--- config.mk ---
export PLATFORM = asap7
export DESIGN_NAME = mem_access_unit_flat
export DESIGN_NICKNAME = d
export VERILOG_FILES = /design/src/rtl/mem_access_unit_if.sv /design/src/rtl/mem_access_unit.sv /design/src/flat_wrapper.sv
export SDC_FILE = /design/constraint.sdc
export NUM_CORES = 1
export LEC_CHECK = 0
export BUFFER_PORTS_ARGS = -buffer_cell BUFx4_ASAP7_75t_R
export CAP_MARGIN = 20
export CORE_UTILIZATION = 35
export CORNER = TC
export DETAILED_ROUTE_END_ITERATION = 12
export PLACE_DENSITY = 0.7
export SLEW_MARGIN = 5
export SYNTH_ARGS = -nofsm -noshare
export SYNTH_HDL_FRONTEND = slang
export SYNTH_SLANG_ARGS = --single-unit
export TNS_END_PERCENT = 100
--- constraint.sdc ---
# times in ps, capacitances in fF
create_clock -name clk -period 550 [get_ports clk]
set_clock_uncertainty 15 [all_clocks]
set_input_delay 0 -clock clk [delete_from_list [all_inputs] [get_ports clk]]
set_output_delay 0 -clock clk [all_outputs]
set_load 2 [all_outputs]
--- src/rtl/mem_access_unit_if.sv ---
// Memory-side bus of the MEM-stage load/store engine.
//   master : the access unit (drives request, address, byte enables, store data)
//   slave  : the data memory (answers with ack and the aligned read word)
// Signals:
//   mem_req   request, held for the whole access
//   mem_we    write strobe, meaningful only while mem_req=1
//   mem_addr  word-aligned byte address
//   mem_be    byte enables (all ones on loads)
//   mem_wdata lane-replicated store data
//   mem_ack   memory accepted the write / returned mem_rdata
//   mem_rdata aligned 32-bit read word
interface mem_access_unit_if #(
  parameter int ADDR_W = 32
);
  logic              mem_req;
  logic              mem_we;
  logic [ADDR_W-1:0] mem_addr;
  logic [3:0]        mem_be;
  logic [31:0]       mem_wdata;
  logic              mem_ack;
  logic [31:0]       mem_rdata;

  modport master (
    output mem_req, mem_we, mem_addr, mem_be, mem_wdata,
    input  mem_ack, mem_rdata
  );

  modport slave (
    input  mem_req, mem_we, mem_addr, mem_be, mem_wdata,
    output mem_ack, mem_rdata
  );
endinterface

--- src/rtl/mem_access_unit.sv ---
// MEM-stage load/store engine between the pipeline and a variable-latency
// data memory. Checks alignment/legality, issues one req/ack transaction with
// a timeout, extends load data and reports a one-cycle completion pulse.
// Ports:
//   clk, reset            clock (rising edge), asynchronous active-high reset
//   req_valid/we/type/addr/wdata   access presented by the pipeline
//   stall                 freezes the pipeline until the access resolves
//   done                  one-cycle completion pulse
//   rdata, exc, exc_code  result, valid while done=1, held until next done
//   mem                   memory bus (master side)
module mem_access_unit #(
  parameter int ADDR_W      = 32,
  parameter int TIMEOUT     = 16,
  parameter bit EN_UNSIGNED = 1'b1
) (
  input  logic              clk,
  input  logic              reset,
  input  logic              req_valid,
  input  logic              req_we,
  input  logic [2:0]        req_type,
  input  logic [ADDR_W-1:0] req_addr,
  input  logic [31:0]       req_wdata,
  output logic              stall,
  output logic              done,
  output logic [31:0]       rdata,
  output logic              exc,
  output logic [1:0]        exc_code,
  mem_access_unit_if.master mem
);

  localparam int CNT_W = $clog2(TIMEOUT);
  localparam logic [CNT_W-1:0] CNT_LAST = CNT_W'(TIMEOUT - 1);

  typedef enum logic [1:0] {IDLE, BUSY, DONE} state_t;

  state_t            state_reg, state_next;
  logic [CNT_W-1:0]  cnt_reg;
  logic [2:0]        type_reg;
  logic [1:0]        lane_reg;
  logic [ADDR_W-1:0] addr_reg;
  logic              we_reg;
  logic [3:0]        be_reg;
  logic [31:0]       wdata_reg;
  logic [31:0]       rdata_reg;
  logic              exc_reg;
  logic [1:0]        code_reg;

  logic              type_ok, aligned, legal, timeout;
  logic [3:0]        be_calc;
  logic [31:0]       wdata_calc;
  logic [15:0]       half_sel;
  logic [7:0]        byte_sel;
  logic [31:0]       load_ext;

  // Legality of the presented access. Unsigned types are loads only, and
  // only when enabled; encodings above 100 are never legal.
  always_comb begin
    type_ok = 1'b0;
    aligned = 1'b1;
    case (req_type)
      3'b000: begin
        type_ok = 1'b1;
        aligned = (req_addr[1:0] == 2'b00);
      end
      3'b001: begin
        type_ok = 1'b1;
        aligned = ~req_addr[0];
      end
      3'b010: type_ok = 1'b1;
      3'b011: begin
        type_ok = ~req_we & EN_UNSIGNED;
        aligned = ~req_addr[0];
      end
      3'b100: type_ok = ~req_we & EN_UNSIGNED;
      default: type_ok = 1'b0;
    endcase
    legal = type_ok & aligned;
  end

  // Byte enables and lane-replicated store data; loads read the whole word.
  always_comb begin
    be_calc    = 4'b1111;
    wdata_calc = req_wdata;
    case (req_type)
      3'b001, 3'b011: begin
        be_calc    = req_addr[1] ? 4'b1100 : 4'b0011;
        wdata_calc = {2{req_wdata[15:0]}};
      end
      3'b010, 3'b100: begin
        be_calc    = 4'b0001 << req_addr[1:0];
        wdata_calc = {4{req_wdata[7:0]}};
      end
      default: ;
    endcase
    if (!req_we) be_calc = 4'b1111;
  end

  // Lane extraction and extension of the returned word.
  always_comb begin
    half_sel = lane_reg[1] ? mem.mem_rdata[31:16] : mem.mem_rdata[15:0];
    case (lane_reg)
      2'd0:    byte_sel = mem.mem_rdata[7:0];
      2'd1:    byte_sel = mem.mem_rdata[15:8];
      2'd2:    byte_sel = mem.mem_rdata[23:16];
      default: byte_sel = mem.mem_rdata[31:24];
    endcase
    case (type_reg)
      3'b001:  load_ext = {{16{half_sel[15]}}, half_sel};
      3'b010:  load_ext = {{24{byte_sel[7]}}, byte_sel};
      3'b011:  load_ext = {16'h0000, half_sel};
      3'b100:  load_ext = {24'h000000, byte_sel};
      default: load_ext = mem.mem_rdata;
    endcase
  end

  assign timeout = (cnt_reg == CNT_LAST);

  always_ff @(posedge clk or posedge reset) begin
    if (reset) state_reg <= IDLE;
    else       state_reg <= state_next;
  end

  always_comb begin
    state_next = state_reg;
    case (state_reg)
      IDLE:    if (req_valid) state_next = legal ? BUSY : DONE;
      BUSY:    if (mem.mem_ack || timeout) state_next = DONE;
      DONE:    state_next = IDLE;
      default: state_next = IDLE;
    endcase
  end

  always_ff @(posedge clk or posedge reset) begin
    if (reset) begin
      cnt_reg   <= '0;
      type_reg  <= 3'b000;
      lane_reg  <= 2'b00;
      addr_reg  <= '0;
      we_reg    <= 1'b0;
      be_reg    <= 4'b0000;
      wdata_reg <= 32'h0;
      rdata_reg <= 32'h0;
      exc_reg   <= 1'b0;
      code_reg  <= 2'b00;
    end else begin
      case (state_reg)
        IDLE: begin
          if (req_valid) begin
            if (legal) begin
              addr_reg  <= {req_addr[ADDR_W-1:2], 2'b00};
              we_reg    <= req_we;
              be_reg    <= be_calc;
              wdata_reg <= wdata_calc;
              type_reg  <= req_type;
              lane_reg  <= req_addr[1:0];
              cnt_reg   <= '0;
            end else begin
              rdata_reg <= 32'h0;
              exc_reg   <= 1'b1;
              code_reg  <= req_we ? 2'b10 : 2'b01;
            end
          end
        end
        BUSY: begin
          cnt_reg <= cnt_reg + 1'b1;
          // An ack arriving on the final wait cycle still completes normally.
          if (mem.mem_ack) begin
            rdata_reg <= load_ext;
            exc_reg   <= 1'b0;
            code_reg  <= 2'b00;
          end else if (timeout) begin
            rdata_reg <= 32'h0;
            exc_reg   <= 1'b1;
            code_reg  <= 2'b11;
          end
        end
        default: ;
      endcase
    end
  end

  // Reset gates stall so the pipeline is released as soon as reset rises,
  // even if the stage still presents an access.
  assign stall = ~reset & (((state_reg == IDLE) & req_valid) | (state_reg == BUSY));
  assign done  = (state_reg == DONE);
  assign rdata    = rdata_reg;
  assign exc      = exc_reg;
  assign exc_code = code_reg;

  assign mem.mem_req   = (state_reg == BUSY);
  assign mem.mem_we    = we_reg;
  assign mem.mem_addr  = addr_reg;
  assign mem.mem_be    = be_reg;
  assign mem.mem_wdata = wdata_reg;

endmodule

--- src/flat_wrapper.sv ---
// flat-port wrapper written by rule: the top's interface ports become plain ports
module mem_access_unit_flat 
#(
  parameter int ADDR_W      = 32,
  parameter int TIMEOUT     = 16,
  parameter bit EN_UNSIGNED = 1'b1
)
  (clk, reset, req_valid, req_we, req_type, req_addr, req_wdata, stall, done, rdata, exc, exc_code, mem_mem_req, mem_mem_we, mem_mem_addr, mem_mem_be, mem_mem_wdata, mem_mem_ack, mem_mem_rdata);
  mem_access_unit_if #(.ADDR_W(ADDR_W)) mem_i ();
  input  logic clk;
  input  logic reset;
  input  logic req_valid;
  input  logic req_we;
  input  logic [2:0] req_type;
  input  logic [ADDR_W-1:0] req_addr;
  input  logic [31:0] req_wdata;
  output logic stall;
  output logic done;
  output logic [31:0] rdata;
  output logic exc;
  output logic [1:0] exc_code;
  output wire logic [$bits(mem_i.mem_req)-1:0] mem_mem_req;
  output wire logic [$bits(mem_i.mem_we)-1:0] mem_mem_we;
  output wire logic [$bits(mem_i.mem_addr)-1:0] mem_mem_addr;
  output wire logic [$bits(mem_i.mem_be)-1:0] mem_mem_be;
  output wire logic [$bits(mem_i.mem_wdata)-1:0] mem_mem_wdata;
  input wire logic [$bits(mem_i.mem_ack)-1:0] mem_mem_ack;
  input wire logic [$bits(mem_i.mem_rdata)-1:0] mem_mem_rdata;
  assign mem_mem_req = mem_i.mem_req;
  assign mem_mem_we = mem_i.mem_we;
  assign mem_mem_addr = mem_i.mem_addr;
  assign mem_mem_be = mem_i.mem_be;
  assign mem_mem_wdata = mem_i.mem_wdata;
  assign mem_i.mem_ack = mem_mem_ack;
  assign mem_i.mem_rdata = mem_mem_rdata;
  mem_access_unit #(.ADDR_W(ADDR_W), .TIMEOUT(TIMEOUT), .EN_UNSIGNED(EN_UNSIGNED)) u_core (.clk(clk), .reset(reset), .req_valid(req_valid), .req_we(req_we), .req_type(req_type), .req_addr(req_addr), .req_wdata(req_wdata), .stall(stall), .done(done), .rdata(rdata), .exc(exc), .exc_code(exc_code), .mem(mem_i));
endmodule
==> impl_metrics.csv, run 1 <==
group,metric,value,unit
floorplanning,start_util,35.7,%
yosys,synth_flop_cell,"DFFASRHQNx1",
timing,fmax,2210,MHz
power,p_per_area,9040,nW/µm²
route,route.m3.wl,1420,µm
clock_tree,h-tree-depth,4,
yosys,ys_ff_latch,113,
worst_setup_path,max_stage_delay,95,ps
global_routing,gr-usage-m2,19.8,%
power,p_int,899,µW
worst_setup_path,path_class,"flop to flop",
finish,areaGrowthSynthToFinish,68.5,%
global_routing,grt_overflow,0,
finish,fill_cells,1218,
worst_setup_path,path_depth,7,
timing,rsz0062_at_grt,"false",
floorplanning,die_area,321,µm²
yosys,yosysSeqAreaShare,48.3,%
floorplanning,pin_count,211,
place,placed_area,115,µm²
min_path,hp-class,"primary input to async pin",
power,swShare,33.5,%
worst_setup_path,cp-end-kind,"flop",
worst_setup_path,critPathTopFamily,"simple AND/OR/NAND/NOR gates",
finish,seqCellArea,42.8,µm²
yosys,yosys.area.top_type,"DFFASRHQNx1",
yosys,netlist_area,88.7,µm²
worst_setup_path,reg2reg_depth,7,
clock_tree,cts_resized,0,
timing,drv_slew,0,
place,globalplace.congestion,0.561,
floorplanning,fp.dieH,17.9,µm
global_routing,grt_pass1_vias,7735,
outcome,status,"finished clean",
clock_tree,cts_tree,"built",
clock_tree,clk_pin_slew,15,ps
yosys,yosys.cell_count.top_type,"INVx1",
route,route.detailed.drc,0,
floorplanning,die_x,17.9,µm
power,p_sw,452,µW
global_routing,grt_pass1_wl,3860,µm
floorplanning,coreArea,249,µm²
yosys,syn_avg_cell_area,0.138,µm²
global_routing,grt-busiest-layer,"M2",
yosys,ys_warn_count,1,
timing,setup_tns,0,ps
power,seqPwrFrac,29.4,%
yosys,ys_top_cells_by_area,"DFFASRHQNx1 48%, OA21x2 8.6%, INVx1 6.0%",
place,hpwl,1670,µm
route,vias,9160,
timing,fin_crit,452,ps
clock_tree,cts_buffer_depth,2,
timing,setup_viol,0,
finish,finalInstanceArea,150,µm²
clock_tree,clock_latency,82,ps
global_routing,grt_use_m3,18.5,%
route,first_pass_iters,4,
timing,period_share,82.2,%
global_routing,grt_use_total,9.38,%
route,wl_per_cell,1.93,µm
route,wl,2840,µm
place,port_buffers,208,
route,postRouteAntennaNets,0,
route,wl_m2,896,µm
timing,slew_headroom,42.1,%
yosys,synth.top_cell.area_share,48.3,%
global_routing,m4_usage,4.71,%
route,viasPerCell,6.23,
route,drtIter0Drc,220,
worst_setup_path,crit_arrival,511,ps
power,peakVddDrop,3.34,mV
worst_setup_path,cp_common_cell,"BUFx2",
clock_tree,cts.sinks,113,
route,m4_length,400,µm
flow_run,cap_violations,0,
finish,multi_input_area,36.9,µm²
timing,hold_violations,0,
finish,drive_above_1_share,61.0,%
yosys,yosys-top-cells-count,"121 x INVx1, 113 x DFFASRHQNx1, 75 x OA21x2, 56 x OR2x2, 54 x AO21x1",
worst_setup_path,crit_fanout,16,
yosys,yosysUniqueCellTypes,34,
worst_setup_path,path_buf_inv,3,
worst_setup_path,cp_slowest_cell,"DFFASRHQNx1",
floorplanning,floorplan.rows,58,
power,power_frac_clock,20.8,%
finish,insertedDiodeCount,0,
clock_tree,numCtsBuffers,17,
worst_setup_path,crit_required,610,ps
global_routing,grt_max_degree,75,
worst_setup_path,crit_chain,"INVx1, AND3x1, NOR2x1, AO221x1, BUFx2, AO32x1, BUFx2",
power,pwr-share-comb,49.9,%
yosys,async_flop_share,100,%
timing,worst_pin_slew,185,ps
power,power_leakage,0.126,µW
clock_tree,root_buffer,"BUFx4",
yosys,syn_inst,645,
finish,nets,1446,
worst_setup_path,crit_path_start_kind,"flop",
per-stage QoR:
| stage | utilization, % | total power, µW | setup slack (ps) | hold slack [ps] | cells |
|---|---|---|---|---|---|
| after global placement | 46.4 | 938 | 162 | 21.3 | 1045 |
| after global routing | 60.1 | 1400 | 87.1 | 0.0850 | 1471 |
| after floorplan | - | 762 | 100 | -4.92 | 758 |
| after CTS | 54.9 | 1290 | 138 | -44.2 | 1293 |
| after detailed placement | 46.4 | 940 | 153 | 21.8 | 1045 |
| final | 60.1 | 1350 | 98.2 | 2.06 | 1471 |
kinds of logic after synthesis:
group                  Yosys count  share of synthesized area, %
other                            2                        0.0986
flip-flops                     113                          48.3
buffers and inverters          163                          10.0
AND/OR/NAND/NOR                154                          15.5
XOR/XNOR                         3                         0.542
AO/OA/AOI/OAI                  210                          25.6
power groups by stage:
stage | Sequential, µW | Clock (µW) | Combinational [µW]
floorplan | 387 | 0 | 374
global placement | 399 | 0 | 539
detailed placement | 400 | 0 | 540
CTS | 396 | 283 | 607
global route | 402 | 293 | 701
finish | 397 | 281 | 674
cell type report:
class / instances / area share, %
Clock buffer: 20 / 2.64
Timing Repair Buffer: 605 / 33.7
Inverter: 123 / 3.64
Sequential cell: 113 / 28.7
Tie cell: 115 / 3.36
Multi-Input combinational cell: 367 / 24.7
Clock inverter: 12 / 1.06
Tap cell: 116 / 2.26
final timing paths:
| kind | startpoint | end | slack (ps) |
|---|---|---|---|
| max | u_core.lane_reg[1] | u_core.rdata[4] | 98 |
| min | reset | u_core.rdata[31] | 2 |
| max reg2reg | u_core.lane_reg[1] | u_core.rdata[4] | 98 |
| min reg2reg | u_core.exc | u_core.exc | 43 |
| max in group asynchronous | reset | u_core.mem.mem_wdata[12] | 447 |
| min in group clk | req_addr[0] | u_core.mem.mem_be[3] | 3 |
layout by cell type (no fill, tap or decap), types with 3 or more instances in the layout:
| cell | instances |
|---|---|
| AND2x2 | 38 |
| OA211x2 | 10 |
| OR3x1 | 9 |
| INVx3 | 3 |
| AND3x1 | 8 |
| OA21x2 | 75 |
| DFFASRHQNx1 | 113 |
| AOI21x1 | 8 |
| OR4x1 | 5 |
| OR2x2 | 56 |
| AO221x1 | 22 |
| AO21x1 | 54 |
| NOR2x1 | 7 |
| BUFx2 | 394 |
| INVx5 | 5 |
| TIEHIx1 | 113 |
| BUFx4 | 209 |
| BUFx10 | 18 |
| OAI21x1 | 4 |
| NAND2x1 | 26 |
| INVx1 | 120 |
| AO32x1 | 31 |
worst reg2reg max path: cells and delay by family, from the launching register on:
| kind | cells | stage delay, ps |
|---|---|---|
| AOI/OAI and AO/OA | 2 | 79 |
| buffers and inverters | 3 | 102 |
| DFF | 1 | 95 |
| and+or+nand+nor | 2 | 153 |
routing by layer:
metal	part of all wire, %	up-vias
M7	0	-
M6	0	0
M5	4.4	0
M4	14	129
M3	50	734
M2	32	4874
M1	-	3423
what timing repair did:
item,CTS,global route
setup buffers,0,0
hold endpoints to repair,152,64
hold buffers,216,178
Power figures use the tool's default switching activity.
==> inputs of run 2 (changes only) <==
clock period = 435 ps   (was 550 ps; I/O delays follow)
==> impl_metrics.csv, run 2 (synthesized netlist as in run 1, its figures left out) <==
group,metric,value,unit
outcome,status,"finished clean",
flow_run,cap_violations,0,
global_routing,gr-usage-m2,20.1,%
timing,rsz0062_at_grt,"false",
clock_tree,cts.sinks,113,
worst_setup_path,cp_slowest_cell,"DFFASRHQNx1",
worst_setup_path,crit_end,"u_core.rdata[17]",
timing,hold_violations,0,
worst_setup_path,reg2reg_depth,8,
floorplanning,coreArea,249,µm²
global_routing,grt_pass1_vias,7668,
worst_setup_path,crit_chain,"INVx2, AOI21x1, AOI211x1, OA21x2, AO21x1, BUFx2, AO32x1, BUFx2",
route,wl,2850,µm
worst_setup_path,r2r-end,"u_core.rdata[17]",
power,p_per_area,11500,nW/µm²
worst_setup_path,path_buf_inv,3,
clock_tree,cts_buffer_depth,2,
place,globalplace.congestion,0.564,
place,dpl_worst_slack,89.3,ps
floorplanning,fp.dieH,17.9,µm
global_routing,m4_usage,4.88,%
floorplanning,die_x,17.9,µm
worst_setup_path,max_stage_delay,108,ps
timing,period_share,89.9,%
worst_setup_path,cp_common_cell,"BUFx2",
finish,nets,1440,
finish,drive_above_1_share,60.9,%
worst_setup_path,crit_arrival,451,ps
clock_tree,cts_tree,"built",
clock_tree,clock_latency,83,ps
worst_setup_path,crit_fanout,18,
route,route.detailed.drc,0,
power,peakVddDrop,3.86,mV
finish,insertedDiodeCount,0,
place,hpwl,1680,µm
power,power,1710,µW
route,viasPerCell,6.21,
clock_tree,h-tree-depth,4,
global_routing,grt-busiest-layer,"M2",
clock_tree,cts_resized,0,
global_routing,grt_overflow,0,
clock_tree,root_buffer,"BUFx4",
route,drtIter0Drc,190,
route,vias,9095,
timing,slew_headroom,38.1,%
min_path,hp-start,"req_type[0]",
timing,fin_crit,391,ps
worst_setup_path,cp-end-kind,"flop",
timing,fin_ws,44.0,ps
floorplanning,die_area,321,µm²
global_routing,grt_pass1_wl,3890,µm
route,first_pass_iters,4,
min_path,hp-class,"primary input to flop",
floorplanning,floorplan.rows,58,
global_routing,grt_max_degree,69,
finish,finalInstanceArea,149,µm²
place,placed_area,116,µm²
timing,setup_viol,0,
timing,fmax,2560,MHz
place,port_buffers,208,
timing,drv_slew,0,
global_routing,grt_use_m3,19.0,%
clock_tree,clk_pin_slew,14,ps
worst_setup_path,path_class,"flop to flop",
worst_setup_path,crit_start,"u_core.lane_reg[0]",
worst_setup_path,r2r_slack,44,ps
finish,areaGrowthSynthToFinish,67.6,%
finish,mostFrequentLayoutCells,"387 x BUFx2, 209 x BUFx4, 120 x INVx1",
finish,final_common_cell,"BUFx2",
global_routing,grt_use_total,9.52,%
worst_setup_path,r2r-start,"u_core.lane_reg[0]",
timing,setup_tns,0,ps
floorplanning,pin_count,211,
clock_tree,numCtsBuffers,17,
finish,fin_util,59.8,%
worst_setup_path,critPathTopFamily,"compound AO/OA/AOI/OAI gates",
worst_setup_path,path_depth,8,
worst_setup_path,crit_required,495,ps
worst_setup_path,crit_path_start_kind,"flop",
route,wl_per_cell,1.94,µm
timing,worst_pin_slew,198,ps
min_path,hold_path_depth,7,
power,power_leakage,0.126,µW
floorplanning,start_util,35.7,%
route,postRouteAntennaNets,0,
[run 2: changes by cell type in the layout (fill, tap and decap cells not counted)]
cell	previous run	this run
BUFx10	18	19
BUFx2	394	387
BUFx3	1	2
BUFx8	1	2
CKINVDCx5p33	2	0
INVx3	3	5
INVx4	2	1
INVx5	5	4
[run 2: final cells by class]
cell class / instances / area [µm²]
Tie cell: 115 / 5.03
Inverter: 123 / 5.44
Tap cell: 116 / 3.38
Clock buffer: 22 / 4.20
Fill cell: 1222 / 99.8
Multi-Input combinational cell: 367 / 36.9
Sequential cell: 113 / 42.8
Timing Repair Buffer: 599 / 50.0
Clock inverter: 10 / 0.904
[run 2: worst min path at each step]
stage | end | slack (ps)
3_3_place_gp | u_core.mem.mem_wdata[7] | 21
6_report | u_core.type_reg[0] | 3
5_1_grt | u_core.mem.mem_wdata[30] | 0.3
2_1_floorplan | u_core.rdata[30] | -5
3_5_place_dp | u_core.mem.mem_wdata[7] | 22
4_1_cts | u_core.rdata[28] | -45
[run 2: repair_timing]
| item | in CTS | in global routing |
|---|---|---|
| setup buffers | 0 | 0 |
| endpoints found under the hold margin | 158 | 66 |
| hold buffers | 217 | 169 |
[run 2: report_power, final]
part	internal (µW)	leakage (µW)	switching [µW]
clock network	208	0.00726	144
logic	499	0.0988	355
registers	436	0.0197	62.9
total	1140	0.126	561
[run 2: routing by layer]
metal  wire length [µm]  up-vias
M1                    -     3411
M2                  893     4822
M3                 1440      743
M4                  416      119
M5                  103        0
M6                    0        0
M7                    0        -
[run 2: per-stage QoR]
step / std cells / hold WS (ps)
after floorplan: 758 / -4.92
after global routing: 1465 / 0.254
after detailed placement: 1047 / 21.8
final: 1465 / 3.35
after CTS: 1296 / -44.8
after global placement: 1047 / 21.4
[run 2: worst reg2reg max path, stage by stage (launching register included)]
cell and delay (ps):
DFFASRHQNx1 108, INVx2 55, AOI21x1 28, AOI211x1 26, OA21x2 50, AO21x1 34, BUFx2 18, AO32x1 30
BUFx2 20
==> inputs of run 3 (changes only) <==
CTS_BUF_LIST = BUFx8_ASAP7_75t_R   (was unset)
==> impl_metrics.csv, run 3 (synthesized netlist as in run 1, its figures left out) <==
group,metric,value,unit
worst_setup_path,crit_fanout,16,
global_routing,grt_max_degree,69,
clock_tree,clock_latency,62,ps
power,power_leakage,0.114,µW
timing,rsz0062_at_grt,"false",
outcome,status,"finished clean",
finish,drive_above_1_share,56.5,%
place,globalplace.congestion,0.564,
timing,setup_tns,0,ps
route,route.detailed.drc,0,
timing,fmax,2580,MHz
power,power,1550,µW
worst_setup_path,cp_slowest_cell,"AND3x1",
global_routing,grt_pass1_vias,7661,
finish,mostFrequentLayoutCells,"254 x BUFx2, 208 x BUFx4, 121 x INVx1",
worst_setup_path,path_buf_inv,3,
clock_tree,root_buffer,"BUFx8",
timing,period_share,89.2,%
route,wl,2610,µm
clock_tree,numCtsBuffers,17,
place,dp_cells,1047,
power,peakVddDrop,3.34,mV
worst_setup_path,cp_common_cell,"BUFx2",
timing,fin_crit,388,ps
route,postRouteAntennaNets,0,
floorplanning,die_x,17.9,µm
route,drtIter0Drc,199,
clock_tree,h-tree-depth,4,
floorplanning,pin_count,211,
worst_setup_path,path_class,"flop to flop",
clock_tree,clk_pin_slew,16,ps
place,port_buffers,208,
min_path,hp-class,"primary input to flop",
finish,nets,1308,
worst_setup_path,crit_path_start_kind,"flop",
worst_setup_path,crit_arrival,429,ps
flow_run,cap_violations,0,
finish,stdcell_count,1333,
timing,slew_headroom,56.9,%
floorplanning,coreArea,249,µm²
finish,areaGrowthSynthToFinish,56.0,%
global_routing,grt_overflow,0,
floorplanning,die_area,321,µm²
route,wl_per_cell,1.95,µm
worst_setup_path,crit_chain,"INVx1, AND3x1, NOR2x1, AO221x1, BUFx2, AO32x1, BUFx2",
finish,fin_util,55.7,%
floorplanning,start_util,35.7,%
worst_setup_path,cp-end-kind,"flop",
timing,drv_slew,0,
worst_setup_path,critPathTopFamily,"simple AND/OR/NAND/NOR gates",
global_routing,grt_pass1_wl,3920,µm
power,p_per_area,11200,nW/µm²
clock_tree,cts.sinks,113,
timing,hold_violations,0,
floorplanning,floorplan.rows,58,
route,vias,8365,
timing,worst_pin_slew,138,ps
finish,insertedDiodeCount,0,
clock_tree,post-cts-setup-buffers,0,
clock_tree,cts_tree,"built",
worst_setup_path,max_stage_delay,74,ps
floorplanning,fp.dieH,17.9,µm
clock_tree,cts_buffer_depth,2,
route,viasPerCell,6.28,
finish,final_common_cell,"BUFx2",
worst_setup_path,crit_required,476,ps
route,first_pass_iters,4,
place,hpwl,1680,µm
global_routing,grt_use_total,9.61,%
timing,setup_viol,0,
timing,fin_hold_ws,2.55,ps
==> run 3: cell count changes in the layout (fill, tap and decap cells not counted) <==
cell | previous run | this run
BUFx10 | 19 | 1
BUFx2 | 387 | 254
BUFx4 | 209 | 208
BUFx8 | 2 | 19
INVx1 | 120 | 121
INVx2 | 2 | 4
==> run 3: worst paths after layout <==
kind                                            to  slack [ps]  cells after the start                from
setup / recovery                  u_core.rdata[12]          47                      7  u_core.lane_reg[1]
hold / removal                    u_core.rdata[15]           3                      4   mem_mem_rdata[15]
setup reg to reg                  u_core.rdata[12]          47                      7  u_core.lane_reg[1]
hold reg to reg                         u_core.exc          43                      1          u_core.exc
max in group asynchronous  u_core.mem.mem_wdata[9]         286                      7               reset
min in group asynchronous         u_core.rdata[14]          11                      6               reset
==> run 3: timing repair <==
action,CTS,global route
gates resized for setup,0,0
hold buffers,219,35
endpoints found under the hold margin,156,42
==> run 3: per-layer routing <==
metal  part of all wire (%)  vias to the layer above  wire (µm)  track usage, %
M6                        0                        0          0               0
M1                        -                     3147          -               -
M7                        0                        -          0               0
M2                       34                     4462        882            20.5
M5                      3.5                        0         92            3.00
M4                       15                      114        387            5.25
M3                       48                      642       1240            18.6
==> run 3: report_power, final <==
part	switching (µW)	internal (µW)	leakage [µW]
Clock	137	160	0.00574
Combinational	326	431	0.0882
Sequential	62.0	436	0.0197
==> run 3: stage by stage <==
stage	cell area (µm²)	setup slack (ps)
floorplan	93.7	148
global placement	116	93.8
detailed placement	116	89.3
CTS	136	55.9
global route	138	37.8
finish	138	46.9
==> run 3: layout make-up <==
class                   instances  area (µm²)
clock buffers                  19        3.32
multi-input cells             367        36.9
clock inverters                13        1.06
fillers                      1229         110
tie cells                     115        5.03
well taps                     116        3.38
repair buffers                467        40.4
inverters                     123        5.44
flip-flops and latches        113        42.8
==> run 3: worst min-delay path, stage by stage <==
cell and delay, ps:
BUFx4 24, AND3x1 16, OR3x1 28, AO32x1 25
